## src/rtl/bolme_hakemi_pkg.sv

```systemverilog
// Shared types and constants for the two-requester divider controller.
package bolme_paketi;

  // RISC-V M-extension divide operation codes as carried on the issue ports.
  typedef enum logic [1:0] {
    DIV  = 2'b00,
    DIVU = 2'b01,
    REM  = 2'b10,
    REMU = 2'b11
  } islem_t;

  // Controller states.
  typedef enum logic [1:0] {
    BOS    = 2'b00,
    BASLAT = 2'b01,
    BEKLE  = 2'b10,
    YANIT  = 2'b11
  } durum_t;

  localparam logic [31:0] EN_KUCUK_ISARETLI = 32'h8000_0000;
  localparam logic [31:0] EKSI_BIR          = 32'hFFFF_FFFF;

  // One-entry result cache: operand pair, signedness and both divider outputs.
  typedef struct packed {
    logic        gecerli;
    logic [31:0] a;
    logic [31:0] b;
    logic        isaretli;
    logic [31:0] bolum;
    logic [31:0] kalan;
  } onbellek_t;

  // Signed INT_MIN / -1 is the only divide whose quotient does not fit.
  function automatic logic tasma_mi(input logic isaretli,
                                    input logic [31:0] a,
                                    input logic [31:0] b);
    return isaretli && (a == EN_KUCUK_ISARETLI) && (b == EKSI_BIR);
  endfunction

endpackage

```

## src/rtl/bolme_hakemi_hakem.sv

```systemverilog
// Two-input round-robin arbiter; the pointer moves to the loser after each grant.
module iki_girisli_hakem (
  input  logic clk,
  input  logic rst_g,
  input  logic istek0_i,
  input  logic istek1_i,
  input  logic ilerlet_i,
  output logic izin0_o,
  output logic izin1_o
);

  logic isaretci_q;
  logic isaretci_d;

  // Grant: a lone requester wins, a tie goes to the port named by the pointer.
  always_comb begin
    izin0_o    = ilerlet_i & istek0_i & (~istek1_i | ~isaretci_q);
    izin1_o    = ilerlet_i & istek1_i & (~istek0_i |  isaretci_q);
    isaretci_d = isaretci_q;
    if (izin0_o) begin
      isaretci_d = 1'b1;
    end else if (izin1_o) begin
      isaretci_d = 1'b0;
    end
  end

  // Priority pointer register, port 0 favoured out of reset.
  always_ff @(posedge clk or posedge rst_g) begin
    if (rst_g) begin
      isaretci_q <= 1'b0;
    end else begin
      isaretci_q <= isaretci_d;
    end
  end

endmodule

```

## src/rtl/bolme_hakemi.sv

```systemverilog
// Shares one iterative divider between two issue ports, with a one-entry
// result cache so a REM after a DIV on the same operands skips the divider.
module bolme_hakemi
  import bolme_paketi::*;
#(
  parameter bit ONBELLEK_AKTIF = 1'b1
) (
  input  logic        clk,
  input  logic        rst_g,
  input  logic        i0_istek,
  input  logic [31:0] i0_a,
  input  logic [31:0] i0_b,
  input  logic [1:0]  i0_islem,
  output logic        i0_kabul,
  output logic        i0_yanit_gecerli,
  output logic [31:0] i0_sonuc,
  input  logic        i1_istek,
  input  logic [31:0] i1_a,
  input  logic [31:0] i1_b,
  input  logic [1:0]  i1_islem,
  output logic        i1_kabul,
  output logic        i1_yanit_gecerli,
  output logic [31:0] i1_sonuc,
  output logic        mesgul,
  output logic        bl_istek,
  output logic [31:0] bl_a,
  output logic [31:0] bl_b,
  output logic        bl_isaretli,
  output logic        bl_overflow,
  output logic        bl_divbyzero,
  input  logic [31:0] bl_bolum,
  input  logic [31:0] bl_kalan,
  input  logic        bl_bitti
);

  durum_t      durum_q, durum_d;
  logic [31:0] a_q, b_q, bolum_q, kalan_q;
  logic        kalan_sec_q, sahip_q, isaretli_q, tasma_q, sifir_q;
  onbellek_t   onb_q;

  logic        izin0, izin1, verildi, isabet, sec_isaretli, bitti_al;
  logic [31:0] sec_a, sec_b, secilen;
  logic [1:0]  sec_islem;

  iki_girisli_hakem u_hakem (
    .clk       (clk),
    .rst_g     (rst_g),
    .istek0_i  (i0_istek),
    .istek1_i  (i1_istek),
    .ilerlet_i (durum_q == BOS),
    .izin0_o   (izin0),
    .izin1_o   (izin1)
  );

  // Winning port's operands and the cache lookup made in the grant cycle.
  always_comb begin
    verildi      = izin0 | izin1;
    sec_a        = izin1 ? i1_a     : i0_a;
    sec_b        = izin1 ? i1_b     : i0_b;
    sec_islem    = izin1 ? i1_islem : i0_islem;
    sec_isaretli = ~sec_islem[0];
    isabet       = ONBELLEK_AKTIF && onb_q.gecerli &&
                   (onb_q.a == sec_a) && (onb_q.b == sec_b) &&
                   (onb_q.isaretli == sec_isaretli);
    bitti_al     = (durum_q == BEKLE) && bl_bitti;
  end

  // Next state and the divider start pulse.
  always_comb begin
    durum_d  = durum_q;
    bl_istek = 1'b0;
    unique case (durum_q)
      BOS:     if (verildi) durum_d = isabet ? YANIT : BASLAT;
      BASLAT:  begin bl_istek = 1'b1; durum_d = BEKLE; end
      BEKLE:   if (bl_bitti) durum_d = YANIT;
      YANIT:   durum_d = BOS;
      default: durum_d = BOS;
    endcase
  end

  // State register.
  always_ff @(posedge clk or posedge rst_g) begin
    if (rst_g) begin
      durum_q <= BOS;
    end else begin
      durum_q <= durum_d;
    end
  end

  // Operand/side-input latch on grant; result from the cache on a hit or from the divider on done.
  always_ff @(posedge clk or posedge rst_g) begin
    if (rst_g) begin
      a_q         <= '0;
      b_q         <= '0;
      kalan_sec_q <= 1'b0;
      sahip_q     <= 1'b0;
      isaretli_q  <= 1'b0;
      tasma_q     <= 1'b0;
      sifir_q     <= 1'b0;
      bolum_q     <= '0;
      kalan_q     <= '0;
    end else if (verildi) begin
      a_q         <= sec_a;
      b_q         <= sec_b;
      kalan_sec_q <= sec_islem[1];
      sahip_q     <= izin1;
      isaretli_q  <= sec_isaretli;
      tasma_q     <= tasma_mi(sec_isaretli, sec_a, sec_b);
      sifir_q     <= (sec_b == '0);
      if (isabet) begin
        bolum_q <= onb_q.bolum;
        kalan_q <= onb_q.kalan;
      end
    end else if (bitti_al) begin
      bolum_q <= bl_bolum;
      kalan_q <= bl_kalan;
    end
  end

  // Cache fill on every completed division; reset invalidates it.
  always_ff @(posedge clk or posedge rst_g) begin
    if (rst_g) begin
      onb_q <= '0;
    end else if (bitti_al) begin
      onb_q <= '{gecerli: 1'b1, a: a_q, b: b_q, isaretli: isaretli_q,
                 bolum: bl_bolum, kalan: bl_kalan};
    end
  end

  // Port-facing outputs; the result goes only to the owner port.
  always_comb begin
    i0_kabul         = izin0;
    i1_kabul         = izin1;
    mesgul           = (durum_q != BOS);
    secilen          = kalan_sec_q ? kalan_q : bolum_q;
    i0_yanit_gecerli = (durum_q == YANIT) & ~sahip_q;
    i1_yanit_gecerli = (durum_q == YANIT) &  sahip_q;
    i0_sonuc         = i0_yanit_gecerli ? secilen : '0;
    i1_sonuc         = i1_yanit_gecerli ? secilen : '0;
    bl_a             = a_q;
    bl_b             = b_q;
    bl_isaretli      = isaretli_q;
    bl_overflow      = tasma_q;
    bl_divbyzero     = sifir_q;
  end

endmodule

```

## config.mk

```make
export PLATFORM = asap7
export DESIGN_NAME = bolme_hakemi
export DESIGN_NICKNAME = d
export VERILOG_FILES = /design/src/rtl/bolme_hakemi_pkg.sv /design/src/rtl/bolme_hakemi_hakem.sv /design/src/rtl/bolme_hakemi.sv
export SDC_FILE = /design/constraint.sdc
export NUM_CORES = 1
export LEC_CHECK = 0
export BUFFER_PORTS_ARGS = -buffer_cell BUFx4_ASAP7_75t_R
export CAP_MARGIN = 20
export CORE_UTILIZATION = 57
export CORNER = TC
export CTS_CLUSTER_SIZE = 40
export DETAILED_ROUTE_END_ITERATION = 16
export PLACE_DENSITY = 0.83
export SLEW_MARGIN = 0
export SYNTH_ARGS = -nofsm -noshare
export SYNTH_HDL_FRONTEND = slang
export SYNTH_HIERARCHICAL = 1
export SYNTH_MINIMUM_KEEP_SIZE = 0
export SYNTH_SLANG_ARGS = --single-unit
```

## constraint.sdc

```tcl
# times in ps, capacitances in fF
create_clock -name clk -period 1050 [get_ports clk]
set_input_delay 210 -clock clk [delete_from_list [all_inputs] [get_ports clk]]
set_output_delay 210 -clock clk [all_outputs]
set_load 1 [all_outputs]
```

Word level (Yosys, flattened, before mapping)
Index checks and enable logic that the tools add are counted.
{"block": "classes", "n_addsub": 0, "mul": 0, "n_div": 0, "n_lt_le_gt_ge": 0, "n_eq_ne": 11, "shifts": 0, "mux": 19, "n_bitwise": 14, "reduce_logical": 13}
{"cell": "two-way mux 32 bit", "count": 11}
{"cell": "equality test 32 bit", "count": 2}
{"cell": "equality test 32 bit (second input constant)", "count": 2}
{"cell": "zero test 32 bit", "count": 1}
{"cell": "two-way mux 2 bit", "count": 4}
{"cell": "one-hot mux 2 bit (4 select lines)", "count": 1}
{"cell": "bitwise AND 1 bit", "count": 6}
{"cell": "logical AND 1 bit", "count": 6}
{"cell": "nonzero test 2 bit", "count": 3}
{"cell": "inverter 1 bit", "count": 5}
{"cell": "equality test 2 bit (second input constant)", "count": 2}
{"cell": "!= test 2 bit (second input constant)", "count": 2}
{"cell": "AND reduction 2 bit", "count": 2}
{"cell": "two-way mux 1 bit", "count": 3}
{"cell": "OR 1 bit", "count": 3}
{"cell": "equality test 2 x 1 -> 1 bit (second input constant)", "count": 1}
{"cell": "zero test 2 bit", "count": 1}
{"cell": "!= test 2 x 1 -> 1 bit (second input constant)", "count": 1}
{"cell": "equality test 1 bit", "count": 1}
{"block": "totals", "ff_bits": 266, "latchBits": 0, "mem_bits_rw": 0, "rom_bits": 0, "input_bits": 201, "out_inout_bits": 137, "memories": 0}

Depth between registers and ports, before layout
Gate-level depths: netlist of the first run.
{"block": "logic_depth", "word_depth": 11, "depth_mapped": 17, "mapped_depth_nobuf": 12}

Modules after synthesis
The synthesis of the first run kept the hierarchy.
{"module": "bolme_hakemi", "instances": 1, "cells_per_inst": 1526, "area_each_um2": 220.800}
{"module": "iki_girisli_hakem", "instances": 1, "cells_per_inst": 10, "area_each_um2": 1.079}

Least setup slack after synthesis of the first run
Ideal clock, no wire load.
{"block": "synth_path", "path_type": "input-to-reg", "start": "input port i1_istek", "end": "register bolum_q[31]", "setup_ps": 20.9, "arrival_ps": 564.4, "t_required_ps": 1029.1, "setup_slack_ps": 464.7, "stages": 14, "n_path_buf": 4, "path_cell_list": "NAND2x1 > AOI21x1 > BUFx12f > BUFx12f > AND2x2 > AO21x2 > XOR2x2 > AND5x1 > AND4x1 > AND4x1 > OR2x2 > BUFx12f > BUFx12f > AO32x2"}
{"block": "synth_between", "elab_chain_len": 9, "elab_cells_between_ends": 20, "classes_between": "4 x eq/ne; 4 x mux; 7 x bitwise; 5 x reduce/logical"}
{"element": "from (decl)", "line": "bolme_hakemi.sv:17", "text": "input logic i1_istek,"}
{"element": "bitwise AND 1 bit * (2 in series)", "line": "bolme_hakemi_hakem.sv:18", "text": "izin1_o = ilerlet_i & istek1_i & (~istek0_i | isaretci_q);"}
{"element": "net i1_kabul", "line": "bolme_hakemi.sv:21", "text": "output logic i1_kabul,"}
{"element": "two-way mux 32 bit", "line": "bolme_hakemi.sv:58", "text": "sec_a = izin1 ? i1_a : i0_a;"}
{"element": "equality test 32 bit", "line": "bolme_hakemi.sv:63", "text": "(onb_q.a == sec_a) && (onb_q.b == sec_b) &&"}
{"element": "logical AND 1 bit", "line": "bolme_hakemi.sv:62", "text": "isabet = ONBELLEK_AKTIF && onb_q.gecerli &&"}
{"element": "logical AND 1 bit (2 in series)", "line": "bolme_hakemi.sv:63"}
{"element": "!= test 2 x 1 -> 1 bit (no source line)"}
{"element": "AND reduction 2 bit (no source line)"}
{"element": "to (signal assigned)", "line": "bolme_hakemi.sv:111", "text": "bolum_q <= onb_q.bolum;"}
{"element": "to (signal assigned)", "line": "bolme_hakemi.sv:115", "text": "bolum_q <= bl_bolum;"}
{"element": "to (decl)", "line": "bolme_hakemi.sv:37", "text": "logic [31:0] a_q, b_q, bolum_q, kalan_q;"}
Mark *: on every way through the listed nets, which the timed path passes. The rest lies on a longest branch.
A chain may end at the register's enable or synchronous reset.

Worst setup path after layout of the first run
{"block": "layout_path", "start": "input port i1_istek", "end": "register kalan_q[23]"}
{"block": "layout_between", "elab_chain_len": 9, "elab_cells_between_ends": 20, "classes_between": "4 x eq/ne; 4 x mux; 7 x bitwise; 5 x reduce/logical"}
{"element": "bitwise AND 1 bit (2 in series)", "line": "bolme_hakemi_hakem.sv:18"}
{"element": "two-way mux 32 bit", "line": "bolme_hakemi.sv:58"}
{"element": "equality test 32 bit", "line": "bolme_hakemi.sv:63"}
{"element": "logical AND 1 bit", "line": "bolme_hakemi.sv:62"}
{"element": "logical AND 1 bit (2 in series)", "line": "bolme_hakemi.sv:63"}
{"element": "!= test 2 x 1 -> 1 bit (no source line)"}
{"element": "AND reduction 2 bit (no source line)"}
{"element": "to (signal assigned)", "line": "bolme_hakemi.sv:112", "text": "kalan_q <= onb_q.kalan;"}
{"element": "to (signal assigned)", "line": "bolme_hakemi.sv:116", "text": "kalan_q <= bl_kalan;"}
{"element": "to (decl)", "line": "bolme_hakemi.sv:37"}
Several ways; a longest one is shown, not always the timed one.

==> results_dict.tcl, run 1 <==
set metrics [dict create \
    ys_types 34 \
    port_buffers 337 \
    cts_buffers 34 \
    utilization_pct 71.0 \
    synth_top_area_share_pct 45.4 \
    first_iter_violations 475 \
    grt.total_usage_pct 14.4 \
    wl_per_cell_um 2.57 \
    period_needed_ps 716 \
    yosysSeqAreaShare_pct 45.4 \
    fin_setup_tns_ps 0 \
    netlist_area_um2 222 \
    h-tree-depth 2 \
    slew_viol_final 0 \
    cap_violations 0 \
    cts_tree "built" \
    setup_violations 0 \
    hold_viol 0 \
    area_growth_pct 22.3 \
    dieArea_um2 472 \
    finalWirelength_um 5760 \
    critPathKind "in -> reg" \
    vias_per_cell 7.42 \
    ant_nets 0 \
    gp_congestion 0.623 \
    grt-ovfl-total 0 \
    fillers 1991 \
    ctsHoldBuffers 0 \
    cts_setup_buffers 0 \
    yosysMostFrequentCell "NAND2x1" \
    fmax_mhz 1400 \
    total_power_mw 1.73 \
    netlist_top_cells_count "281 x NAND2x1, 266 x DFFASRHQNx1, 261 x OA21x2, 134 x NOR2x1, 99 x AND2x2" \
    fin_nets 2275 \
    synth-async-reset-ratio_pct 100 \
    synthCells 1536 \
    drc_errors 0 \
    synth-seq-cells 266 \
    dp_hpwl_um 4250 \
    dr.pass1.iters 4 \
    cp.arrival_ps 789 \
    syn_avg_cell_area_um2 0.144 \
    coreArea_um2 382 \
    insertion_delay_ps 97 \
    vias 16600 \
    die_y_um 21.7 \
    synth.largest_area_cell "DFFASRHQNx1" \
    dp.cells 2181 \
    worstSetupEndpointType "register" \
    required_ps 1123 \
    drive_above_1_share_pct 42.9 \
    clk_pin_slew_ps 16 \
    p_leak_nw 206 \
    final_cells 2243 \
    synth_flop_cell "DFFASRHQNx1" \
    grt_pass1_vias 15300 \
    max-slew-margin-rel_pct 5.48 \
    synth_warnings 33 \
    pin_count 338 \
    cp-start-kind "input port" \
    ir_drop_mv 2.14 \
    antenna_cells 0 \
    grt_pass1_wl_um 8680 \
    hold_class "reg -> reg" \
    grt_max_degree 131 \
    skew_ps 7.43 \
    tightest_slew_ps 302 \
    root_buffer "BUFx4" \
    cts.repair.resized 0 \
    cts_buffer_depth 3 \
    status "completed" \
    synth.area.top_cells "DFFASRHQNx1 45%, OA21x2 12%, NAND2x1 11%, NOR2x1 5.3%, AND2x2 3.9%" \
    min_period_over_period_pct 68.2 \
    row_count 72 \
    initial_core_util_pct 58.1 \
    die_w_um 21.7 \
    power.density_nw_per_um2 6370 \
    crit_fanout 72 \
    cts_sinks 266 \
    rsz0062_at_grt "no" \
]
==> state kept, by name, indices dropped and copies added, names as in the netlist <==
register and count:
bolum_q 32, bl_overflow 1, durum_q 2, bl_divbyzero 1, onb_q 130, bl_b 32, bl_a 32, kalan_q 32
sahip_q 1, bl_isaretli 1, u_hakem/isaretci_q 1, kalan_sec_q 1
==> final cells by class <==
class / count / area, um^2 / area share (%)
tie cells: 266 / 11.6 / 4.29
inverters: 85 / 3.88 / 1.43
clock buffers: 59 / 8.56 / 3.15
flip-flops and latches: 266 / 101 / 37.2
multi-input cells: 1069 / 106 / 38.9
repair buffers: 352 / 36.6 / 13.5
clock inverters: 2 / 0.146 / 0.0537
well taps: 144 / 4.20 / 1.55
==> kinds of logic (layout without fill, tap and decap cells) <==
logic type / after synthesis / count (layout) / share of synthesized area [%]
xor+xnor: 41 / 41 / 3.02
flops: 266 / 266 / 45.4
other cells: 2 / 266 / 0.0394
compound gates: 453 / 453 / 21.5
buf+inv: 199 / 498 / 6.95
simple gates: 575 / 575 / 23.1
==> placed cells by master, fill, tap and decap left out, drive strengths merged <==
master,synthesis,layout
NOR2,134,134
NAND2,281,281
AO32,64,64
OR5,9,9
XNOR2,1,1
INV,85,87
OA21,261,261
AND4,15,15
AND5,8,8
OR2,8,8
BUF,114,411
AOI22,8,8
AND2,100,100
TIEHI,2,266
AOI21,6,6
DFFASRHQN,266,266
OR3,7,7
OA211,5,5
XOR2,40,40
AND3,2,2
OR4,11,11
OA22,7,7
OAI21,3,3
AO21,99,99
==> per-stage QoR <==
step	hold WS [ps]	worst slack (ps)	area, um^2
2_1_floorplan	53.9	108	233
3_3_place_gp	57.2	215	262
3_5_place_dp	56.6	268	262
4_1_cts	57.3	370	271
5_1_grt	58.8	340	271
6_report	56.9	334	271
==> report_power, final <==
group          total [mW]  internal [mW]  switching, mW
logic               0.866          0.457          0.409
registers           0.604          0.488          0.116
clock network       0.260          0.151          0.109
total                1.73           1.10          0.635
==> worst paths after layout <==
path,start,to,slack (ps),cells after the start
setup reg to reg,durum_q[1],kalan_q[23],335,13
min in group asynchronous,rst_g,u_hakem/isaretci_q,120,2
hold / removal,bl_divbyzero,bl_divbyzero,57,1
max in group asynchronous,rst_g,bl_b[10],715,4
setup / recovery,i1_istek,kalan_q[23],334,12
hold reg to reg,bl_divbyzero,bl_divbyzero,57,1
==> routing by layer <==
layer / track usage (%) / wire (um) / part of all wire [%] / vias to the layer above
M5: 3.45 / 208 / 3.6 / 0
M1: - / - / - / 5939
M2: 30.8 / 1740 / 30 / 9077
M3: 30.0 / 2910 / 51 / 1430
M4: 6.56 / 895 / 16 / 200
M7: 0 / 0 / 0 / -
M6: 0 / 0 / 0 / 0
==> critical path, stage by stage <==
cell     delay (ps)
BUFx4            21
NAND2x1          13
AOI21x1          43
BUFx10           42
INVx8            20
AO21x2           57
XOR2x2           36
AND5x1           36
AND4x1           30
AND4x1           39
OR2x2           105
AO32x2           62
Power figures use the tool's default switching activity.
==> run 2: changes to the inputs <==
Clock period 1050 ps to 710 ps, I/O delays scaled along.
==> results_dict.tcl, run 2 (synthesized netlist as in run 1, its figures left out) <==
set metrics [dict create \
    drc_errors 0 \
    die_w_um 21.7 \
    ctsHoldBuffers 0 \
    dp_slack_ps 57.5 \
    swShare_pct 36.1 \
    wl_per_cell_um 2.53 \
    vias_per_cell 7.49 \
    row_count 72 \
    ir_drop_mv 4.15 \
    cts_sinks 266 \
    cp.arrival_ps 735 \
    slew_viol_final 0 \
    power.density_nw_per_um2 9520 \
    ant_nets 0 \
    pin_count 338 \
    required_ps 794 \
    m4WireLength_um 876 \
    wl_m3_um 2790 \
    fin_setup_tns_ps 0 \
    coreArea_um2 382 \
    rsz0062_at_grt "no" \
    period_needed_ps 651 \
    finalWirelength_um 5680 \
    grt_pass1_vias 15300 \
    grt.total_usage_pct 14.2 \
    pwr-share-comb_pct 49.4 \
    skew_ps 8.28 \
    largest_reg_flops 130 \
    status "completed" \
    cts.repair.resized 0 \
    slowest_stage "DFFASRHQNx1" \
    area_growth_pct 23.3 \
    slowest_delay_ps 80 \
    intPower_mw 1.66 \
    clk_pin_slew_ps 16 \
    root_buffer "BUFx4" \
    dp.cells 2189 \
    die_y_um 21.7 \
    initial_core_util_pct 58.1 \
    cts_buffers 34 \
    total_power_mw 2.60 \
    fmax_mhz 1540 \
    cts_tree "built" \
    postLayoutCellArea_um2 274 \
    hold_class "in -> async" \
    path_buf_inv 3 \
    dieArea_um2 472 \
    setup_violations 0 \
    cpLargestDelayFamily "simple AND/OR/NAND/NOR gates" \
    hold_viol 0 \
    final_cells 2248 \
    max-slew-margin-rel_pct 16.3 \
    gp_congestion 0.653 \
    cts_buffer_depth 3 \
    critPathKind "reg -> reg" \
    h-tree-depth 2 \
    dr.pass1.iters 4 \
    crit_fanout 72 \
    switchingPower_uw 940 \
    setup_slack_ps 59.2 \
    final_common_cell "BUFx4" \
    cp-start-kind "register" \
    grt-ovfl-total 0 \
    dpl_cell_area_um2 263 \
    routed.top_layer "M5" \
    drt-m2-wl_um 1760 \
    tightest_slew_ps 268 \
    p_clk_share_pct 16.2 \
    port_buffers 337 \
    cts_setup_buffers 0 \
    fin_nets 2283 \
    cap_violations 0 \
    grt_pass1_wl_um 8560 \
    pwr-share-seq_pct 34.3 \
    path_cells "NAND2x1 > INVx1 > NAND2x1 > AOI21x1 > INVx8 > AO21x1 > XOR2x2 > AND4x1 > AND5x1 > AND4x1 > NAND2x1 > BUFx6f > AO32x2" \
    min_period_over_period_pct 91.7 \
    final_cell_mix "342 x BUFx4, 281 x NAND2x1, 266 x DFFASRHQNx1, 266 x TIEHIx1, 261 x OA21x2" \
    drive_above_1_share_pct 43.1 \
    dp_hpwl_um 4170 \
    grt_max_degree 157 \
    first_iter_violations 434 \
    vias 16800 \
    antenna_cells 0 \
    crit_top_cell "NAND2x1" \
    p_leak_nw 211 \
    largest-register "onb_q" \
    worstSetupEndpointType "register" \
    insertion_delay_ps 96 \
]
## run 2: changes by cell type in the layout (fill, tap and decap cells not counted), sizes merged
cell	delta
BUF	+7
INV	-2
## run 2: area by class of cell
type	count	area, um^2
Fill cell	1967	109
Timing Repair Buffer	360	37.7
Clock buffer	58	9.68
Sequential cell	266	101
Tap cell	144	4.20
Inverter	85	3.94
Tie cell	266	11.6
Multi-Input combinational cell	1069	106
## run 2: power groups by stage
stage / registers (mW) / logic, mW / clock network [mW]
6_report: 0.893 / 1.29 / 0.423
5_1_grt: 0.903 / 1.34 / 0.440
4_1_cts: 0.892 / 1.28 / 0.424
3_5_place_dp: 0.899 / 1.27 / 0
3_3_place_gp: 0.897 / 1.26 / 0
2_1_floorplan: 0.877 / 1.05 / 0
## run 2: layer usage
layer / track usage (%) / vias to the layer above
M7: 0 / -
M1: - / 5952
M2: 30.3 / 9147
M4: 6.51 / 239
M3: 28.8 / 1497
M6: 0 / 0
M5: 4.02 / 0
## run 2: per-stage QoR
stage	hold slack [ps]	util (%)
final	54.3	71.6
after floorplan	53.9	-
after global placement	56.1	68.9
after global routing	47.1	71.6
after detailed placement	55.5	68.9
after CTS	51.8	71.5
## run 2: worst paths after layout
check	start	end	slack, ps	cells after the start
max in group asynchronous	rst_g	onb_q[88]	417	4
worst min register to register	onb_q[129]	onb_q[129]	57	1
worst max register to register	durum_q[1]	kalan_q[21]	59	13
min in group clk	onb_q[129]	onb_q[129]	57	1
worst max-delay path	durum_q[1]	kalan_q[21]	59	13
worst min-delay path	rst_g	u_hakem/isaretci_q	54	2
==> run 3: changes to the inputs <==
Settings changed: CORE_UTILIZATION 57 to 60, HOLD_SLACK_MARGIN set to 3.0, PLACE_DENSITY 0.83 to 0.87.
Clock period 710 ps to 770 ps, I/O delays scaled along.
==> results_dict.tcl, run 3 (synthesized netlist as in run 1, its figures left out) <==
set metrics [dict create \
    cts_sinks 266 \
    path_cells "NAND2x1 > INVx1 > NAND2x1 > AOI21x1 > BUFx3 > AND2x2 > AO21x2 > AOI22x1 > OA211x2 > AND5x1 > AND4x1 > OR2x2 > AO32x2" \
    cap_violations 0 \
    tightest_slew_ps 306 \
    ant_nets 0 \
    hold_class "reg -> reg" \
    switchingPower_uw 862 \
    grt-ovfl-total 0 \
    power.density_nw_per_um2 8700 \
    intPower_mw 1.50 \
    cpLargestDelayFamily "simple AND/OR/NAND/NOR gates" \
    swShare_pct 36.5 \
    fin_nets 2276 \
    m4WireLength_um 876 \
    pwr-share-seq_pct 34.8 \
    vias_per_cell 7.47 \
    drc_errors 0 \
    finalWirelength_um 5550 \
    path_buf_inv 2 \
    cts_tree "built" \
    p_leak_nw 207 \
    grt.total_usage_pct 14.6 \
    antenna_cells 0 \
    required_ps 842 \
    period_needed_ps 678 \
    wl_m3_um 2760 \
    cts_buffer_depth 3 \
    routed.top_layer "M5" \
    slew_viol_final 0 \
    hold_viol 0 \
    worstSetupEndpointType "register" \
    dp.cells 2178 \
    largest_reg_flops 130 \
    cp.arrival_ps 750 \
    skew_ps 6.71 \
    insertion_delay_ps 95 \
    largest-register "onb_q" \
    dr.pass1.iters 4 \
    final_common_cell "BUFx4" \
    wl_per_cell_um 2.48 \
    drt-m2-wl_um 1690 \
    setup_violations 0 \
    root_buffer "BUFx4" \
    clk_pin_slew_ps 16 \
    area_growth_pct 22.4 \
    dieArea_um2 451 \
    max-slew-margin-rel_pct 4.37 \
    rsz0062_at_grt "no" \
    pwr-share-comb_pct 49.8 \
    grt_max_degree 163 \
    utilization_pct 74.9 \
    grt_pass1_vias 15300 \
    h-tree-depth 2 \
    cts_setup_buffers 0 \
    dp_hpwl_um 4080 \
    first_iter_violations 428 \
    p_clk_share_pct 15.3 \
    grt_pass1_wl_um 8450 \
    min_period_over_period_pct 88.0 \
    crit_fanout 64 \
    die_w_um 21.2 \
    crit_top_cell "NAND2x1" \
    port_buffers 337 \
    cp-start-kind "register" \
    final_cell_mix "342 x BUFx4, 281 x NAND2x1, 266 x DFFASRHQNx1, 266 x TIEHIx1, 261 x OA21x2" \
    fin_setup_tns_ps 0 \
    total_power_mw 2.36 \
    ir_drop_mv 3.31 \
    slowest_stage "OR2x2" \
    final_cells 2238 \
    drive_above_1_share_pct 42.9 \
    critPathKind "reg -> reg" \
    die_y_um 21.2 \
    coreArea_um2 362 \
    cts_buffers 34 \
    initial_core_util_pct 61.2 \
    slowest_delay_ps 94 \
    fmax_mhz 1480 \
    pin_count 338 \
    vias 16700 \
    cts.repair.resized 0 \
    ctsHoldBuffers 0 \
    row_count 70 \
    gp_congestion 0.620 \
    status "completed" \
]
[run 3: changes by cell type in the layout (fill, tap and decap cells not counted)]
cell | previous run | this run
BUFx2 | 3 | 11
BUFx6f | 7 | 4
INVx3 | 0 | 3
BUFx8 | 43 | 37
BUFx24 | 1 | 2
BUFx3 | 10 | 9
BUFx10 | 12 | 4
[run 3: final cells by class]
class                   instances  area, um^2
well taps                     140        4.08
clock inverters                 3       0.219
clock buffers                  56        8.63
multi-input cells            1069         106
repair buffers                353        36.6
flip-flops and latches        266         101
fillers                      1799        90.8
tie cells                     266        11.6
inverters                      85        3.94
[run 3: worst reg2reg max path, stage by stage (launching register included)]
cell	delay [ps]
DFFASRHQNx1	84
NAND2x1	30
INVx1	25
NAND2x1	23
AOI21x1	28
BUFx3	51
AND2x2	89
AO21x2	36
AOI22x1	20
OA211x2	28
AND5x1	42
AND4x1	41
OR2x2	95
AO32x2	64
[run 3: power by group through the flow]
stage | registers, mW | logic [mW] | clock network (mW)
finish | 0.823 | 1.18 | 0.362
global route | 0.832 | 1.22 | 0.376
CTS | 0.822 | 1.17 | 0.362
detailed placement | 0.828 | 1.16 | 0
global placement | 0.826 | 1.15 | 0
floorplan | 0.808 | 0.969 | 0
[run 3: final timing paths]
check / startpoint / endpoint / slack, ps / cells after the start
max: durum_q[1] / kalan_q[19] / 92 / 13
min: onb_q[129] / onb_q[129] / 58 / 1
max reg2reg: durum_q[1] / kalan_q[19] / 92 / 13
min reg2reg: onb_q[129] / onb_q[129] / 58 / 1
max in group asynchronous: rst_g / onb_q[86] / 460 / 4
min in group asynchronous: rst_g / u_hakem/isaretci_q / 67 / 2
[run 3: layer usage]
layer	global-route usage, %	vias up
M6	0	0
M1	-	5938
M2	31.9	8995
M3	29.9	1552
M4	6.25	231
M5	3.78	0
M7	0	-
[run 3: through the flow]
| step | hold slack, ps | area (um^2) | setup WS [ps] |
|---|---|---|---|
| after floorplan | 53.9 | 233 | 241 |
| after global placement | 56.0 | 262 | 86.4 |
| after detailed placement | 56.4 | 262 | 85.2 |
| after CTS | 56.6 | 271 | 123 |
| after global routing | 58.0 | 271 | 84.2 |
| final | 58.2 | 271 | 92.4 |
